<file path="config.mk">
export PLATFORM = asap7
export DESIGN_NAME = dsp_i2s_tx
export DESIGN_NICKNAME = d
export VERILOG_FILES = /design/src/rtl/dsp_i2s_tx.sv
export SDC_FILE = /design/constraint.sdc
export NUM_CORES = 1
export LEC_CHECK = 0
export BUFFER_PORTS_ARGS = -buffer_cell BUFx3_ASAP7_75t_R
export CORE_ASPECT_RATIO = 1.4
export CORE_MARGIN = 1
export CORE_UTILIZATION = 35
export CORNER = WC
export DETAILED_ROUTE_END_ITERATION = 12
export PLACE_DENSITY = 0.56
export SLEW_MARGIN = 5
export SYNTH_ARGS = -nofsm -noshare
export SYNTH_HDL_FRONTEND = slang
export SYNTH_SLANG_ARGS = --single-unit
</file>
<file path="constraint.sdc">
# times in ps, capacitances in fF
create_clock -name clock -period 980 [get_ports clock]
set_clock_uncertainty 15 [all_clocks]
set_input_delay 245 -clock clock [delete_from_list [all_inputs] [get_ports clock]]
set_output_delay 245 -clock clock [all_outputs]
set_load 2 [all_outputs]
</file>
<file path="src/rtl/dsp_i2s_tx.sv">
// Philips I2S serializer for the S-DSP stereo output: one pair per frame,
// one-deep holding buffer, sticky overrun/underrun flags and a frame strobe.
module dsp_i2s_tx #(
    parameter int SAMPLE_WIDTH = 16,
    parameter int BCLK_DIV     = 1
) (
    input  logic                    clock,
    input  logic                    reset,
    input  logic [SAMPLE_WIDTH-1:0] sample_l,
    input  logic [SAMPLE_WIDTH-1:0] sample_r,
    input  logic                    sample_valid,
    output logic                    sample_ready,
    input  logic                    mute,
    input  logic                    clear_flags,
    output logic                    i2s_bclk,
    output logic                    i2s_lrck,
    output logic                    i2s_sdata,
    output logic                    frame_start,
    output logic                    overrun,
    output logic                    underrun
);

    localparam int SLOTS = 2 * SAMPLE_WIDTH;
    localparam int DIV_W = (BCLK_DIV > 1) ? $clog2(BCLK_DIV) : 1;
    localparam int SLOT_W = $clog2(SLOTS);

    logic [DIV_W-1:0]  div_cnt;
    logic [SLOT_W-1:0] slot;
    logic [SLOT_W-1:0] slot_next;
    logic [SLOTS-1:0]  holding;
    logic [SLOTS-1:0]  last_pair;
    logic [SLOTS-1:0]  load_pair;
    logic [SLOTS:0]    shift;
    logic              pending;
    logic              armed;
    logic              div_wrap;
    logic              phase_wrap;
    logic              boundary;

    always_comb begin
        div_wrap   = (div_cnt == DIV_W'(BCLK_DIV - 1));
        phase_wrap = div_wrap && i2s_bclk;
        boundary   = phase_wrap && (slot == SLOT_W'(SLOTS - 1));
        slot_next  = slot;
        if (phase_wrap) begin
            slot_next = boundary ? '0 : slot + 1'b1;
        end
        load_pair = '0;
        if (!mute) begin
            load_pair = pending ? holding : last_pair;
        end
    end

    always_ff @(posedge clock or negedge reset) begin
        if (!reset) begin
            div_cnt      <= '0;
            slot         <= '0;
            holding      <= '0;
            last_pair    <= '0;
            shift        <= '0;
            pending      <= 1'b0;
            armed        <= 1'b0;
            i2s_bclk     <= 1'b0;
            i2s_lrck     <= 1'b0;
            i2s_sdata    <= 1'b0;
            frame_start  <= 1'b0;
            overrun      <= 1'b0;
            underrun     <= 1'b0;
            sample_ready <= 1'b1;
        end else begin
            div_cnt     <= div_wrap ? '0 : div_cnt + 1'b1;
            if (div_wrap) begin
                i2s_bclk <= ~i2s_bclk;
            end
            slot        <= slot_next;
            i2s_lrck    <= (slot_next >= SLOT_W'(SAMPLE_WIDTH));
            frame_start <= boundary;

            // Bit 0 carries the previous R LSB across the reload; it is the
            // bit driven at slot 0 of the new frame (one-BCLK I2S delay).
            if (phase_wrap) begin
                i2s_sdata <= shift[SLOTS];
                if (boundary) begin
                    shift     <= {load_pair, shift[SLOTS]};
                    last_pair <= load_pair;
                end else begin
                    shift <= {shift[SLOTS-1:0], 1'b0};
                end
            end

            if (sample_valid) begin
                holding <= {sample_l, sample_r};
                pending <= 1'b1;
                armed   <= 1'b1;
            end else if (boundary) begin
                pending <= 1'b0;
            end
            sample_ready <= ~(sample_valid | (pending & ~boundary));

            overrun  <= (sample_valid & pending & ~boundary) | (overrun & ~clear_flags);
            underrun <= (boundary & ~pending & armed) | (underrun & ~clear_flags);
        end
    end

endmodule

</file>
<file path="asap7_excerpts/config.mk">
# Excerpt of asap7/config.mk
# A value set with ?= is a default, which the design's own settings replace.
export DONT_USE_CELLS          = *x1p*_ASAP7* *xp*_ASAP7*
export DONT_USE_CELLS          += SDF* ICG*
export MIN_ROUTING_LAYER       ?= M2
export MIN_CLK_ROUTING_LAYER   ?= M4
export MAX_ROUTING_LAYER       ?= M7
</file>
<file path="asap7_excerpts/tech.lef">
# Excerpt of asap7/lef/asap7_tech_1x_201209.lef
LAYER M1
  TYPE ROUTING ;
  DIRECTION VERTICAL ;
  PITCH 0.036 ;
  WIDTH 0.018 ;
END M1
LAYER M2
  TYPE ROUTING ;
  DIRECTION HORIZONTAL ;
  WIDTH 0.018 ;
  PITCH 0.045 0.036 ;
END M2
LAYER M3
  TYPE ROUTING ;
  DIRECTION VERTICAL ;
  PITCH 0.036 ;
  WIDTH 0.018 ;
END M3
LAYER M4
  TYPE ROUTING ;
  DIRECTION HORIZONTAL ;
  PITCH 0.048 ;
  WIDTH 0.024 ;
END M4
LAYER M5
  TYPE ROUTING ;
  DIRECTION VERTICAL ;
  PITCH 0.048 ;
  WIDTH 0.024 ;
END M5
LAYER M6
  TYPE ROUTING ;
  DIRECTION HORIZONTAL ;
  PITCH 0.064 ;
  WIDTH 0.032 ;
END M6
LAYER M7
  TYPE ROUTING ;
  DIRECTION VERTICAL ;
  PITCH 0.064 ;
  WIDTH 0.032 ;
  TYPE ROUTING ;
  DIRECTION VERTICAL ;
END M7
# Excerpt of asap7/lef/asap7sc7p5t_28_R_1x_220121a.lef
SITE asap7sc7p5t
  CLASS CORE ;
  SIZE 0.054 BY 0.270 ;
END asap7sc7p5t
</file>
<file path="asap7_excerpts/setRC.tcl">
# Excerpt of asap7/setRC.tcl
# kohm/um and fF/um, for estimates until the routed wires are extracted.
set_layer_rc -layer M2 -resistance 4.62311E-02 -capacitance 1.84542E-01
set_layer_rc -layer M3 -resistance 3.63251E-02 -capacitance 1.53955E-01
set_layer_rc -layer M4 -resistance 2.03083E-02 -capacitance 1.89434E-01
set_layer_rc -layer M5 -resistance 1.93005E-02 -capacitance 1.71593E-01
set_layer_rc -layer M6 -resistance 1.18619E-02 -capacitance 1.76146E-01
set_layer_rc -layer M7 -resistance 1.25311E-02 -capacitance 1.47030E-01
set_wire_rc -signal -resistance 3.23151E-02 -capacitance 1.73323E-01
set_wire_rc -clock -resistance 5.13971E-02 -capacitance 1.44549E-01
</file>
<file path="asap7_excerpts/cells.lib">
/* Parts of the Liberty data used for synthesis and timing (excerpt, values as in the source). It
   holds, for a selection of cell families, the type with the most instances after synthesis of run
   1. It also covers part of the worst setup path after synthesis of run 1. Delay tables are given
   for some arcs of that path, cut to the rows and columns near its slews and loads. All files have
   the units and conditions of the first. Other cells, attributes and tables are omitted. */
/* asap7/lib/NLDM/asap7sc7p5t_AO_RVT_SS_nldm_211120.lib.gz */
library (asap7sc7p5t_AO_RVT_SS_nldm_211120) {
  delay_model : table_lookup;
  capacitive_load_unit (1,ff);
  leakage_power_unit : "1pW";
  time_unit : "1ps";
  voltage_unit : "1V";
  input_threshold_pct_fall : 50;
  input_threshold_pct_rise : 50;
  nom_temperature : 100;
  nom_voltage : 0.63;
  output_threshold_pct_fall : 50;
  output_threshold_pct_rise : 50;
  slew_lower_threshold_pct_fall : 10;
  slew_lower_threshold_pct_rise : 10;
  slew_upper_threshold_pct_fall : 90;
  slew_upper_threshold_pct_rise : 90;
  operating_conditions (PVT_0P63V_100C) {
    process : 1;
    temperature : 100;
    voltage : 0.63;
  }
  cell (AO21x1_ASAP7_75t_R) {
    area : 0.08748;
    leakage_power () {
      value : 1595.57;
    }
    pin (Y) {
      direction : output;
      function : "(A1 * A2) + (B)";
    }
    pin (A1) {
      direction : input;
      capacitance : 0.514506;
      rise_capacitance : 0.514506;
      fall_capacitance : 0.50706;
    }
    pin (A2) {
      direction : input;
      capacitance : 0.528252;
      rise_capacitance : 0.528014;
      fall_capacitance : 0.528252;
    }
    pin (B) {
      direction : input;
      capacitance : 0.529141;
      rise_capacitance : 0.525341;
      fall_capacitance : 0.529141;
    }
  }
}
/* asap7/lib/NLDM/asap7sc7p5t_INVBUF_RVT_SS_nldm_220122.lib.gz */
library (asap7sc7p5t_INVBUF_RVT_SS_nldm_211120) {
  lu_table_template (delay_template_7x7_x1) {
    variable_1 : input_net_transition;
    variable_2 : total_output_net_capacitance;
  }
  cell (BUFx2_ASAP7_75t_R) {
    area : 0.0729;
    pin (Y) {
      direction : output;
      function : "A";
      timing () {
        related_pin : "A";
        timing_sense : positive_unate;
        timing_type : combinational;
        cell_rise (delay_template_7x7_x1) {
          index_1 ("20, 40, 80");
          index_2 ("5.76, 11.52, 23.04");
          values ( \
            "44.8399, 63.53, 100.531", \
            "51.6744, 70.2806, 107.291", \
            "62.1418, 80.8792, 117.768" \
          );
        }
      }
    }
    pin (A) {
      direction : input;
      capacitance : 0.5065;
      rise_capacitance : 0.5065;
      fall_capacitance : 0.506375;
    }
  }
  cell (INVx1_ASAP7_75t_R) {
    area : 0.04374;
    leakage_power () {
      value : 707.158;
    }
    pin (Y) {
      direction : output;
      function : "!A";
      timing () {
        related_pin : "A";
        timing_sense : negative_unate;
        timing_type : combinational;
        cell_rise (delay_template_7x7_x1) {
          index_1 ("40, 80");
          index_2 ("1.44, 2.88, 5.76");
          values ( \
            "26.8262, 36.9058, 55.3468", \
            "36.0015, 49.924, 70.5385" \
          );
        }
      }
    }
    pin (A) {
      direction : input;
      capacitance : 0.578766;
      rise_capacitance : 0.578766;
      fall_capacitance : 0.578112;
    }
  }
}
/* asap7/lib/NLDM/asap7sc7p5t_SEQ_RVT_SS_nldm_220123.lib */
library (asap7sc7p5t_SEQ_RVT_SS_nldm_220123) {
  lu_table_template (delay_template_7x7) {
    variable_1 : input_net_transition;
    variable_2 : total_output_net_capacitance;
  }
  cell (DFFASRHQNx1_ASAP7_75t_R) {
    area : 0.37908;
    leakage_power () {
      value : 4004.39;
    }
    pin (QN) {
      direction : output;
      function : "IQN";
      timing () {
        related_pin : "CLK";
        timing_sense : non_unate;
        timing_type : rising_edge;
        cell_fall (delay_template_7x7) {
          index_1 ("5, 10");
          index_2 ("0.72, 1.44, 2.88, 5.76");
          values ( \
            "80.3453, 89.6984, 103.894, 124.444", \
            "82.1774, 91.5516, 105.75, 126.286" \
          );
        }
      }
    }
    pin (CLK) {
      direction : input;
      capacitance : 0.433982;
      rise_capacitance : 0.433982;
      fall_capacitance : 0.433396;
    }
    pin (D) {
      direction : input;
      capacitance : 0.527811;
      rise_capacitance : 0.527811;
      fall_capacitance : 0.521693;
    }
    pin (RESETN) {
      direction : input;
      capacitance : 0.704025;
      rise_capacitance : 0.704025;
      fall_capacitance : 0.701066;
    }
    pin (SETN) {
      direction : input;
      capacitance : 1.02641;
      rise_capacitance : 1.02641;
      fall_capacitance : 1.0259;
    }
    ff (IQN,IQNN) {
      clear : "!SETN";
      clocked_on : "CLK";
      next_state : "!D";
      preset : "!RESETN";
    }
  }
}
/* asap7/lib/NLDM/asap7sc7p5t_SIMPLE_RVT_SS_nldm_211120.lib.gz */
library (asap7sc7p5t_SIMPLE_RVT_SS_nldm_211120) {
  cell (NOR2x1_ASAP7_75t_R) {
    area : 0.08748;
    leakage_power () {
      value : 1352.53;
    }
    pin (Y) {
      direction : output;
      function : "(!A * !B)";
    }
    pin (A) {
      direction : input;
      capacitance : 0.940205;
      rise_capacitance : 0.913092;
      fall_capacitance : 0.940205;
    }
    pin (B) {
      direction : input;
      capacitance : 0.955654;
      rise_capacitance : 0.955654;
      fall_capacitance : 0.953931;
    }
  }
}
</file>
# ---- Use of the excerpt's cells after synthesis of run 1
# cell n total_area_um2
set synth_cells_by_type {}
lappend synth_cells_by_type {NOR2x1 127 11.110}
lappend synth_cells_by_type {DFFASRHQNx1 110 41.699}
lappend synth_cells_by_type {AO21x1 65 5.686}
lappend synth_cells_by_type {INVx1 43 1.881}
lappend synth_cells_by_type {BUFx2 33 2.406}
lappend synth_cells_by_type {{other types (21)} 89 12.247}
lappend synth_cells_by_type {{all cells} 467 75.029}

# ---- Cell delays on the worst setup path before layout of run 1
# Ideal clock, no wire load.
dict set report synth_launch {
  kind {register to output}
  launch_clock_arrival_ps 0.0
}
# cell pins edges input_slew_ps fanout load_fF arc_delay_ps
set synth_path_arcs {}
lappend synth_path_arcs {DFFASRHQNx1 {CLK -> QN} {rise -> fall} 0.0 5 2.55 98.8}
lappend synth_path_arcs {INVx1 {A -> Y} {fall -> rise} 56.6 6 4.39 52.4}
lappend synth_path_arcs {BUFx2 {A -> Y} {rise -> rise} 72.9 10 10.62 76.1}
dict set report synth_path_end {
  arrival_time_ps 227.3
  required_ps 720.0
  path_slack_ps 492.7
}

==> summary.md, run 1 <==
| Metric | Value |
|---|---|
| Maximum frequency from static timing analysis | 1341 MHz |
| Setup violators final | 0 |
| Number of antenna diodes | 0 |
| Non-filler cells in the finished layout | 731 |
| Maximum clock insertion buffer count | 2 |
| Horizontal die dimension | 14.37 um |
| Type of element capturing the critical path | primary output |
| IR Drop Worst-Case VDD | 787.6 uV |
| Final sum of negative setup slack | 0 ps |
| Initial standard-cell utilization of the core | between 30% and 40% |
| Clk Latency, worst-skew pair | around 100 ps |
| Count of hold-fix buffers inserted at cts | 0 |
| Root Buffer Master | BUFx4_ASAP7_75t_R |
| Post-route cell area | 86.94 sq um |
| Synthesized area divided by synthesized cell count | between 0.15 and 0.2 sq um |
| Pin count of the biggest net entering global routing | around 80 |
| Clock-pin slew reported for the worst setup and hold paths after clock tree synthesis | between 40 and 50 ps |
| Sequential cell area fraction in the yosys report | 55.58% |
| Instance count of the mapped netlist | roughly 470 |
| Wire length of the first global-routing pass | 2090 um |
| Fraction of final layout cells sized beyond drive strength 1 | 16.36% |
| Synth warnings | 1 |
| Post-cts sizing count | 0 |
| Final critical-path share of the clock period | 76.10% |
| GR Util All Layers | 5.814% |
| TritonCTS clock tree | built |
| Crit path max fanout | 39 |
| Data arrival time of the worst path | 486 ps |
| Most used DFF post-synth | DFFASRHQNx1_ASAP7_75t_R |
| Type of origin of the critical path | flip-flop |
| Number of port buffers | 43 |
| Final routed DRC violation total | 0 |
| Average wire per standard cell | 1.728 um |
| Height of the chip | 19.32 um |
| Required time of the critical path | 720 ps |
| Fraction of the core area covered by cells at the end of the flow | 41.51% |
| Full die area | ~280 sq um |
| Synth-to-layout area growth | 15.88% |
| Number of synthesized register bits | 110 |
| Least-Margin Pin Slew | 242.7 ps |
| Vias per std cell | between 6 and 7 |
| Unrepaired setup endpoints after global routing | no |
| Residual antenna-violating net count after detailed routing | 0 |
| Outcome | completed |
| Crit Path Category | flip-flop to primary output |
| Overflow left after global routing | 0 |
| Post-CTS setup buffers | 0 |
| Fraction of registers with async set/reset | 100.0% |
| Number of levels in the clock H-tree | 3 |
| Detail Placement HPWL | 786.5 um |
| Distinct cells, synth | 26 |
| Area of placed instances | ~85 sq um |
| Max-slew violation total from the final report | 0 |
| Synthesized area | 75.03 sq um |
| Post-Place Worst Slack | 346.8 ps |
| DRT Wirelength | around 1300 um |
| Routability congestion estimate from global placement | a little over 0.5 |
| Number of maximum-capacitance constraint violations | 0 |
| Worst Setup Slack, final | 234.2 ps |
| Power density over cell area | 1681 nW/um^2 |
| Min-delay worst type | flip-flop to flip-flop |
| Pre-Repair DR Iteration Count | 4 |
| Worst slew slack as a fraction of its limit | 24.17% |
| Row count | 63 |
| Drt initial violations | 138 |
| Clock sinks | 110 |
| Count of placed standard cells including taps | about 700 |
| Total vias in the final route | 4,634 |
| Min Clock Period, post-route | 745.8 ps |
| Leakage | ~750 nW |
| Top-level I/O count | 44 |
| Vias in the first global route | 4,443 |
| Fin. Hold Viols | 0 |
| Number of buffers added by the clock tree synthesis step | 9 |
| Number of nets in the layout | 637 |
| CORE AREA | ~210 sq um |
through the flow:
step | hold WS [ps] | power, mW
3_5_place_dp | 68.54 | 0.09070
4_1_cts | 67.78 | 0.1475
5_1_grt | 69.14 | 0.1522
3_3_place_gp | 69.29 | 0.09056
2_1_floorplan | 65.49 | 0.08482
6_report | 67.40 | 0.1462
routing by layer:
| layer | GRT usage, % | routed length, um |
|---|---|---|
| M6 | 0 | 0 |
| M2 | 12.93 | 505 |
| M4 | 1.665 | 74 |
| M3 | 11.69 | 635 |
| M7 | 0 | 0 |
| M5 | 2.251 | 48 |
cells in the final DEF (no fill, tap or decap), drive strengths merged, types with 2 or more instances in the layout:
cell type	netlist	routed
DFFASRHQN	110	110
INV	44	48
AO22	32	32
AO32	2	2
OR2	3	3
NOR2	127	127
AO221	32	32
TIEHI	1	110
AND2	2	2
XOR2	3	3
AO21	65	65
BUF	37	61
kinds of logic after synthesis:
| logic type | after synthesis | synth area share (%) |
|---|---|---|
| AOI/OAI and AO/OA | 135 | 20.73 |
| xor gates and xnor gates | 4 | 0.8550 |
| buffers and inverters | 81 | 6.490 |
| DFF | 110 | 55.58 |
| other | 1 | 0.05830 |
| and+or+nand+nor | 136 | 16.28 |
cell type report:
cell class	count	area, sq um
clock buffer	11	1.327
sequential	110	41.70
tap	126	3.674
tie	110	4.811
multi-input combinational	275	28.42
timing repair buffer	50	4.374
fill	1082	122.5
inverter	44	1.968
clock inverter	5	0.6707
Yosys cell counts (all sizes together) (2+ instances only):
cell       count  area share [%]
NOR2         127              15
INV           44             2.6
DFFASRHQN    110              56
BUF           37             3.9
AND2           2            0.23
AO21          65             7.6
AO22          32             6.0
AO221         32             6.2
OR2            3            0.47
XOR2           3            0.64
AO32           2            0.31
state kept, by name (all words and copies together) (netlist names):
signal and cells:
i2s_sdata 1, underrun 1, i2s_lrck 1, overrun 1, slot 4, armed 1, sample_ready 1, holding 32
frame_start 1, shift 33, i2s_bclk 1, pending 1, last_pair 32
worst paths after layout:
check	to	startpoint	slack, ps	cells after the start
min reg2reg	shift[0]$_DFFE_PN0P_	shift[32]$_DFFE_PN0P_	67	1
min in group asynchronous	overrun$_DFF_PN0_	reset	129	1
max	i2s_bclk	i2s_bclk$_DFF_PN0_	234	3
max reg2reg	shift[11]$_DFFE_PN0P_	slot[0]$_DFF_PN0_	411	4
min	shift[0]$_DFFE_PN0P_	shift[32]$_DFFE_PN0P_	67	1
max in group asynchronous	last_pair[20]$_DFFE_PN0P_	reset	629	2
worst max-delay path: stages (launching register included):
cell,delay [ps]
DFFASRHQNx1_ASAP7_75t_R,105
BUFx3_ASAP7_75t_R,120
INVx3_ASAP7_75t_R,93
BUFx3_ASAP7_75t_R,57
where the power goes:
part	leakage, nW	switching [mW]	internal [mW]
combinational	495	0.00965	0.00764
clock	30.9	0.0355	0.0221
sequential	223	0.00248	0.0680
total	749	0.0477	0.0977
Power figures use the tool's default switching activity.
==> run 2: changes to the inputs <==
- PLACE_DENSITY: 0.56 -> 0.58
- clock period: 980 -> 630 ps (I/O delays scaled with it)
==> run 2 against run 1 <==
Net effect: first-iteration DRC count up 16%; power up 48%; critical path depth down 1; critical endpoint unchanged; largest cell class unchanged; non-clock buffer count increased by 1.
==> summary.md, run 2 (synthesized netlist as in run 1, its figures left out) <==
| Metric | Value |
|---|---|
| Outcome | completed |
| Worst slew slack as a fraction of its limit | 26.99% (+2.8 points) |
| Crit path cell chain | INVx3 -> BUFx3 |
| Worst Setup Slack, final | 101.3 ps (-132.9 ps) |
| Final sum of negative setup slack | 0 ps (unchanged) |
| Count of hold-fix buffers inserted at cts | 0 (unchanged) |
| Flip-flop count of the largest register, all copies and words added | 33 (unchanged) |
| GR Util All Layers | 6.020% (+0.21 points) |
| Number of levels in the clock H-tree | 3 (unchanged) |
| CORE AREA | 209.4 sq um (unchanged) |
| Commonest cells after routing, fill and taps aside | NOR2x1_ASAP7_75t_R (127), DFFASRHQNx1_ASAP7_75t_R (110), TIEHIx1_ASAP7_75t_R (110) |
| Number of maximum-capacitance constraint violations | 0 (unchanged) |
| Fraction of final layout cells sized beyond drive strength 1 | 16.36% (unchanged) |
| Clk Latency, worst-skew pair | 98 ps (-3 ps) |
| Vias in the first global route | 4,689 (+5.5%) |
| Levels on crit path | 2 (-1) |
| Overflow left after global routing | 0 (unchanged) |
| Synth-to-layout area growth | 15.49% |
| Number of nets in the layout | 638 (+0.16%) |
| Clock sinks | 110 (unchanged) |
| Post-Place Worst Slack | 145.1 ps (-201.6 ps) |
| Data arrival time of the worst path | 356 ps (-130 ps) |
| Power density over cell area | 2496 nW/um^2 (+48%) |
| Least-Margin Pin Slew | 233.6 ps (-9.029 ps) |
| Min Clock Period, post-route | 528.7 ps |
| Residual antenna-violating net count after detailed routing | 0 (unchanged) |
| Internal reg-to-reg setup slack | 134 ps (-277 ps) |
| Number of port buffers | 43 (unchanged) |
| Endpoint of the worst setup timing path | i2s_bclk |
| Post-cts sizing count | 0 (unchanged) |
| Wire length of the first global-routing pass | 2182 um (+4.4%) |
| Clock-pin slew reported for the worst setup and hold paths after clock tree synthesis | 45 ps (-2 ps) |
| Maximum clock insertion buffer count | 2 (unchanged) |
| Fin. Hold Viols | 0 (unchanged) |
| Top-level I/O count | 44 (unchanged) |
| Required time of the critical path | 458 ps (-262 ps) |
| Number of antenna diodes | 0 (unchanged) |
| Initial standard-cell utilization of the core | 35.83% (unchanged) |
| Sum of buffers and inverters on the critical path | 2 (-1) |
| Critical Path Start | i2s_bclk$_DFF_PN0_ |
| Pre-Repair DR Iteration Count | 4 (unchanged) |
| Min-delay worst type | input pin to async pin |
| Root Buffer Master | BUFx4_ASAP7_75t_R |
| IR Drop Worst-Case VDD | 1043 uV (+32%) |
| Stage delay of the slowest cell on the critical path | 116 ps (-4 ps) |
| Height of the chip | 19.32 um (unchanged) |
| Post-CTS setup buffers | 0 (unchanged) |
| Worst reg2reg path startpoint | slot[0]$_DFF_PN0_ |
| Critical R2R Capture | shift[23]$_DFFE_PN0P_ |
| Setup violators final | 0 (unchanged) |
| Final routed DRC violation total | 0 (unchanged) |
| TritonCTS clock tree | built |
| Most common cell after layout, fill and taps aside | NOR2x1_ASAP7_75t_R |
| Family with the most delay on the worst path | buffers and inverters |
| Drt initial violations | 160 (+16%) |
| Type of element capturing the critical path | primary output |
| Vias per std cell | 6.394 (+0.86%) |
| Maximum frequency from static timing analysis | 1892 MHz |
| Row count | 63 (unchanged) |
| Crit path max fanout | 21 (-46%) |
| Worst reg2reg path depth | 4 (unchanged) |
| Pwr Total | 0.2163 mW (+48%) |
| Number of buffers added by the clock tree synthesis step | 9 (unchanged) |
| Registers with the most flip-flops | shift (33), holding (32), last_pair (32) |
| Max-slew violation total from the final report | 0 (unchanged) |
| Pin count of the biggest net entering global routing | 70 (-15%) |
| DRT Wirelength | 1302 um (+3.1%) |
| Routability congestion estimate from global placement | 0.5198 (+1.4%) |
| Detail Placement HPWL | 821.5 um (+4.5%) |
| Final critical-path share of the clock period | a little over four fifths |
| Register with the most flip-flops | shift |
| Total vias in the final route | 4,674 (+0.86%) |
| Full die area | 277.8 sq um (unchanged) |
| Leakage | 748.9 nW (about the same) |
| Average wire per standard cell | 1.781 um (+3.1%) |
| Horizontal die dimension | 14.37 um (unchanged) |
| Unrepaired setup endpoints after global routing | no |
| Cell at the slowest stage of the critical path | DFFASRHQNx1_ASAP7_75t_R |
| Type of origin of the critical path | flip-flop |
| Crit Path Category | flip-flop to primary output |
[run 2: worst min-delay path by stage]
stage,endpoint,slack (ps),cells after the start
2_1_floorplan,i2s_bclk$_DFF_PN0_,65,0
3_5_place_dp,shift[0]$_DFFE_PN0P_,70,1
6_report,holding[29]$_DFFE_PN0P_,61,1
3_3_place_gp,shift[0]$_DFFE_PN0P_,70,1
5_1_grt,holding[10]$_DFFE_PN0P_,53,2
4_1_cts,holding[0]$_DFFE_PN0P_,58,2
[run 2: cell type report]
type / instances / area (sq um)
repair buffers: 51 / 4.622
clock inverters: 1 / 0.07290
fillers: 1054 / 122.8
clock buffers: 14 / 1.385
well taps: 126 / 3.674
inverters: 44 / 1.968
flip-flops and latches: 110 / 41.70
tie cells: 110 / 4.811
multi-input cells: 275 / 28.42
[run 2: report_power, final]
group | switching (mW) | internal [mW] | leakage [nW] | total (mW)
Clock | 0.0490 | 0.0297 | 23.0 | 0.0787
Combinational | 0.0151 | 0.0121 | 503 | 0.0277
Sequential | 0.00381 | 0.106 | 223 | 0.110
Total | 0.0679 | 0.148 | 749 | 0.216
[run 2: per-stage QoR]
stage / cell area, sq um / utilization, % / instances / hold slack, ps
2_1_floorplan: 79.80 / - / 576 / 65.49
3_3_place_gp: 85.19 / 40.68 / 716 / 69.77
3_5_place_dp: 85.19 / 40.68 / 716 / 70.08
4_1_cts: 86.65 / 41.37 / 731 / 57.52
5_1_grt: 86.65 / 41.37 / 731 / 53.46
6_report: 86.65 / 41.37 / 731 / 60.57
[run 2: routing by layer]
layer	track usage, %	share of wire (%)	vias to the layer above	routed length [um]
M1	-	-	1719	-
M2	12.67	38	2716	499
M5	2.549	4.1	0	53
M4	1.425	6.0	43	78
M3	12.78	52	196	671
M6	0	0	0	0
M7	0	0	-	0
==> run 3: changes to the inputs <==
- ABC_AREA: default -> 1
- clock period: 630 -> 430 ps (I/O delays scaled with it)
==> run 3 against run 2 <==
Net effect: count of clock-buffer cells in the layout stayed put; area after synthesis rose by 14%; flip-flop and latch count did not move; cell count rose by 18%; largest power group unchanged.
==> summary.md, run 3 <==
| Metric | Value |
|---|---|
| Top-level I/O count | 44 (unchanged) |
| Height of the chip | 20.47 um (+5.9%) |
| Crit path cell chain | BUFx2 -> NOR2x2 -> NAND2x2 -> NOR2x2 -> BUFx2 -> NAND2x1 -> OAI21x1 |
| Outcome | completed |
| Routed length on M2 | 564 um (+13%) |
| Average wire per standard cell | 1.754 um (-1.5%) |
| Most frequent cell after synthesis | DFFASRHQNx1_ASAP7_75t_R |
| Number of maximum-capacitance constraint violations | 0 (unchanged) |
| Horizontal die dimension | 15.19 um (+5.7%) |
| Detailed-routed wire length on M3 | 819 um (+22%) |
| Most area-consuming cells after synthesis | DFFASRHQNx1_ASAP7_75t_R (49%), AOI21x1_ASAP7_75t_R (13%), OAI21x1_ASAP7_75t_R (8.8%), NAND2x1_ASAP7_75t_R (6.9%), AND2x2_ASAP7_75t_R (6.6%) |
| Non-filler cells in the finished layout | 859 (+18%) |
| Fraction of final layout cells sized beyond drive strength 1 | 22.13% (+5.8 points) |
| Clk Latency, worst-skew pair | 99 ps (about the same) |
| Number of buffers added by the clock tree synthesis step | 9 (unchanged) |
| CORE AREA | 240.9 sq um (+15%) |
| Residual antenna-violating net count after detailed routing | 0 (unchanged) |
| Power density over cell area | 3802 nW/um^2 (+52%) |
| Leakage | 1023 nW (+37%) |
| Highest routed layer | M5 |
| Crit path max fanout | 18 (-14%) |
| Vias in the first global route | 5,219 (+11%) |
| Fraction of the core area covered by cells at the end of the flow | 41.09% (-0.28 points) |
| GR Util All Layers | 6.334% (+0.31 points) |
| Number of synthesized register bits | 110 (unchanged) |
| DRT Wirelength | 1507 um (+16%) |
| Registers with the most flip-flops | shift (33), holding (32), last_pair (32) |
| Vias per std cell | 6.047 (-5.4%) |
| Setup violators final | 0 (unchanged) |
| Adder and majority cell fraction of the synthesized area | 0% (unchanged) |
| Synthesized area divided by synthesized cell count | 0.1491 sq um (-7.2%) |
| Unrepaired setup endpoints after global routing | yes |
| Min-delay worst type | input pin to flip-flop |
| Detail Placement HPWL | 1024 um (+25%) |
| Main combinational cell family by area after synthesis | compound AO/OA/AOI/OAI gates |
| Area used by sequential logic in the layout | 41.70 sq um (unchanged) |
| Share of the synthesized area in compound gates (AO/OA/AOI/OAI) | 26.00% (+5.3 points) |
| IR Drop Worst-Case VDD | 1319 uV (+26%) |
| Family with the most delay on the worst path | buffers and inverters |
| Sum of buffers and inverters on the critical path | 2 (unchanged) |
| Area taken by multi-input logic gates | 37.95 sq um (+34%) |
| Length of routed M4 wiring | 77 um (-1.3%) |
| Maximum frequency from static timing analysis | 2378 MHz |
| Pre-Repair DR Iteration Count | 2 (-2) |
| Synth-to-layout area growth | 16.09% |
| Row count | 68 (+7.9%) |
| Fin. Hold Viols | 0 (unchanged) |
| Number of levels in the clock H-tree | 3 (unchanged) |
| Area share of xor/xnor cells in the synthesized design | 0.7523% (-0.10 points) |
| Sequential cell area fraction in the yosys report | 48.90% (-6.7 points) |
| Type of element capturing the critical path | flip-flop |
| Final routed DRC violation total | 0 (unchanged) |
| Synth warnings | 1 (unchanged) |
| Distinct cells, synth | 20 (-23%) |
| Clock sinks | 110 (unchanged) |
| Full die area | 311.0 sq um (+12%) |
| Drt initial violations | 153 (-4.4%) |
| Flip-flop count of the largest register, all copies and words added | 33 (unchanged) |
| Count of fill cells added during filler insertion | 1,205 (+14%) |
| Synthesized area | 85.28 sq um (+14%) |
| Stage delay of the slowest cell on the critical path | 113 ps (-4 ps) |
| Total vias in the final route | 5,194 (+11%) |
| Routability congestion estimate from global placement | 0.5193 (about the same) |
| Simple-gate share of the synthesized area | 17.75% (+1.5 points) |
| Register with the most flip-flops | shift |
| Required time of the critical path | 482 ps (+24 ps) |
| Hold Worst Slack | 11.23 ps (-49.33 ps) |
| Wire length of the first global-routing pass | 2538 um (+16%) |
| Final critical-path share of the clock period | 97.79% |
| Max-slew violation total from the final report | 0 (unchanged) |
| Crit Path Category | flip-flop to flip-flop |
| Final sum of negative setup slack | 0 ps (unchanged) |
| Least-Margin Pin Slew | 229.4 ps (-4.264 ps) |
| Min Clock Period, post-route | about 420 ps |
| Root Buffer Master | BUFx4_ASAP7_75t_R |
| Commonest cells after routing, fill and taps aside | DFFASRHQNx1_ASAP7_75t_R (110), TIEHIx1_ASAP7_75t_R (110), AOI21x1_ASAP7_75t_R (97) |
| Share of Yosys cell area claimed by the top area cell type | 48.90% (-6.7 points) |
| Commonest cells in the netlist | DFFASRHQNx1_ASAP7_75t_R (110), AOI21x1_ASAP7_75t_R (97), NAND2x1_ASAP7_75t_R (67) |
| Worst slew slack as a fraction of its limit | 28.32% (+1.3 points) |
| Type of origin of the critical path | flip-flop |
| Instance count of the mapped netlist | 572 (+22%) |
| Number of nets in the layout | 756 (+18%) |
| Fraction of registers with async set/reset | 100.0% (unchanged) |
| Data arrival time of the worst path | 472 ps (+116 ps) |
| Number of port buffers | 43 (unchanged) |
| Number of antenna diodes | 0 (unchanged) |
| TritonCTS clock tree | built |
| Count of placed standard cells including taps | 838 (+17%) |
| Cell at the slowest stage of the critical path | DFFASRHQNx1_ASAP7_75t_R |
| Yosys top cell by area | DFFASRHQNx1_ASAP7_75t_R |
| Initial standard-cell utilization of the core | 35.40% (-0.43 points) |
| Maximum clock insertion buffer count | 2 (unchanged) |
| Pin count of the biggest net entering global routing | 43 (-39%) |
| Overflow left after global routing | 0 (unchanged) |
| Most used DFF post-synth | DFFASRHQNx1_ASAP7_75t_R |
| Clock-pin slew reported for the worst setup and hold paths after clock tree synthesis | 47 ps (about the same) |
-- run 3: cell types whose count changed after synthesis, sizes merged, moves of 2 or more --
cell / change
NOR2: -88
AO32: -2
NAND2: +67
OR2: -3
AO221: -32
OAI21: +63
AO21: -32
BUF: +6
AND2: +62
AOI21: +96
AO22: -30
-- run 3: cell type report --
class / count / share of cell area, %
tie: 110 / 4.860
inverter: 45 / 2.091
clock buffer: 14 / 1.870
clock inverter: 1 / 0.1031
multi-input combinational: 373 / 38.34
timing repair buffer: 70 / 6.613
tap: 136 / 4.006
sequential: 110 / 42.12
-- run 3: final timing paths --
| path | from | to | slack, ps | depth (start not counted) |
|---|---|---|---|---|
| worst max-delay path | i2s_bclk$_DFF_PN0_ | last_pair[2]$_DFFE_PN0P_ | 10 | 7 |
| worst min-delay path | sample_l[15] | holding[31]$_DFFE_PN0P_ | 11 | 2 |
| worst max register to register | i2s_bclk$_DFF_PN0_ | last_pair[2]$_DFFE_PN0P_ | 10 | 7 |
| worst min register to register | overrun$_DFF_PN0_ | overrun$_DFF_PN0_ | 68 | 1 |
| max in group asynchronous | reset | shift[20]$_DFFE_PN0P_ | 233 | 3 |
| min in group asynchronous | reset | holding[5]$_DFFE_PN0P_ | 24 | 2 |
-- run 3: kinds of logic (layout without fill, tap and decap cells) --
group / Yosys count / after routing
buffers and inverters: 88 / 130
AO/OA/AOI/OAI: 198 / 198
other: 1 / 110
AND/OR/NAND/NOR: 171 / 171
XOR/XNOR: 4 / 4
flip-flops: 110 / 110
-- run 3: what timing repair did --
item	4_1_cts	5_1_grt
setup buffers	3	0
cloned	1	0
endpoints found under the setup margin	1	18
resized for setup	3	5
hold buffers	1	1
hold endpoints to repair	1	4
-- run 3: per-stage QoR --
step	power (mW)	setup slack (ps)	cell area, sq um
4_1_cts	0.3804	0.5910	98.81
5_1_grt	0.3905	-6.337	99.00
6_report	0.3764	9.507	99.00
3_5_place_dp	0.2431	38.58	96.37
3_3_place_gp	0.2426	40.86	96.37
2_1_floorplan	0.2278	47.36	90.05
-- run 3: routing by layer --
metal,track usage (%),vias up
M1,-,2014
M4,1.320,43
M7,0,-
M6,0,0
M2,13.74,2969
M3,13.70,168
M5,1.986,0
-- run 3: worst reg2reg max path: stages (launching register included) --
cell	delay (ps)
DFFASRHQNx1_ASAP7_75t_R	113
BUFx2_ASAP7_75t_R	46
NOR2x2_ASAP7_75t_R	22
NAND2x2_ASAP7_75t_R	24
NOR2x2_ASAP7_75t_R	25
BUFx2_ASAP7_75t_R	90
NAND2x1_ASAP7_75t_R	36
OAI21x1_ASAP7_75t_R	17
-- run 3: report_power, final --
part | internal (mW) | total [mW] | switching (mW)
clock | 0.0644 | 0.139 | 0.0745
sequential | 0.183 | 0.189 | 0.00556
combinational | 0.0213 | 0.0482 | 0.0261
total | 0.269 | 0.376 | 0.106
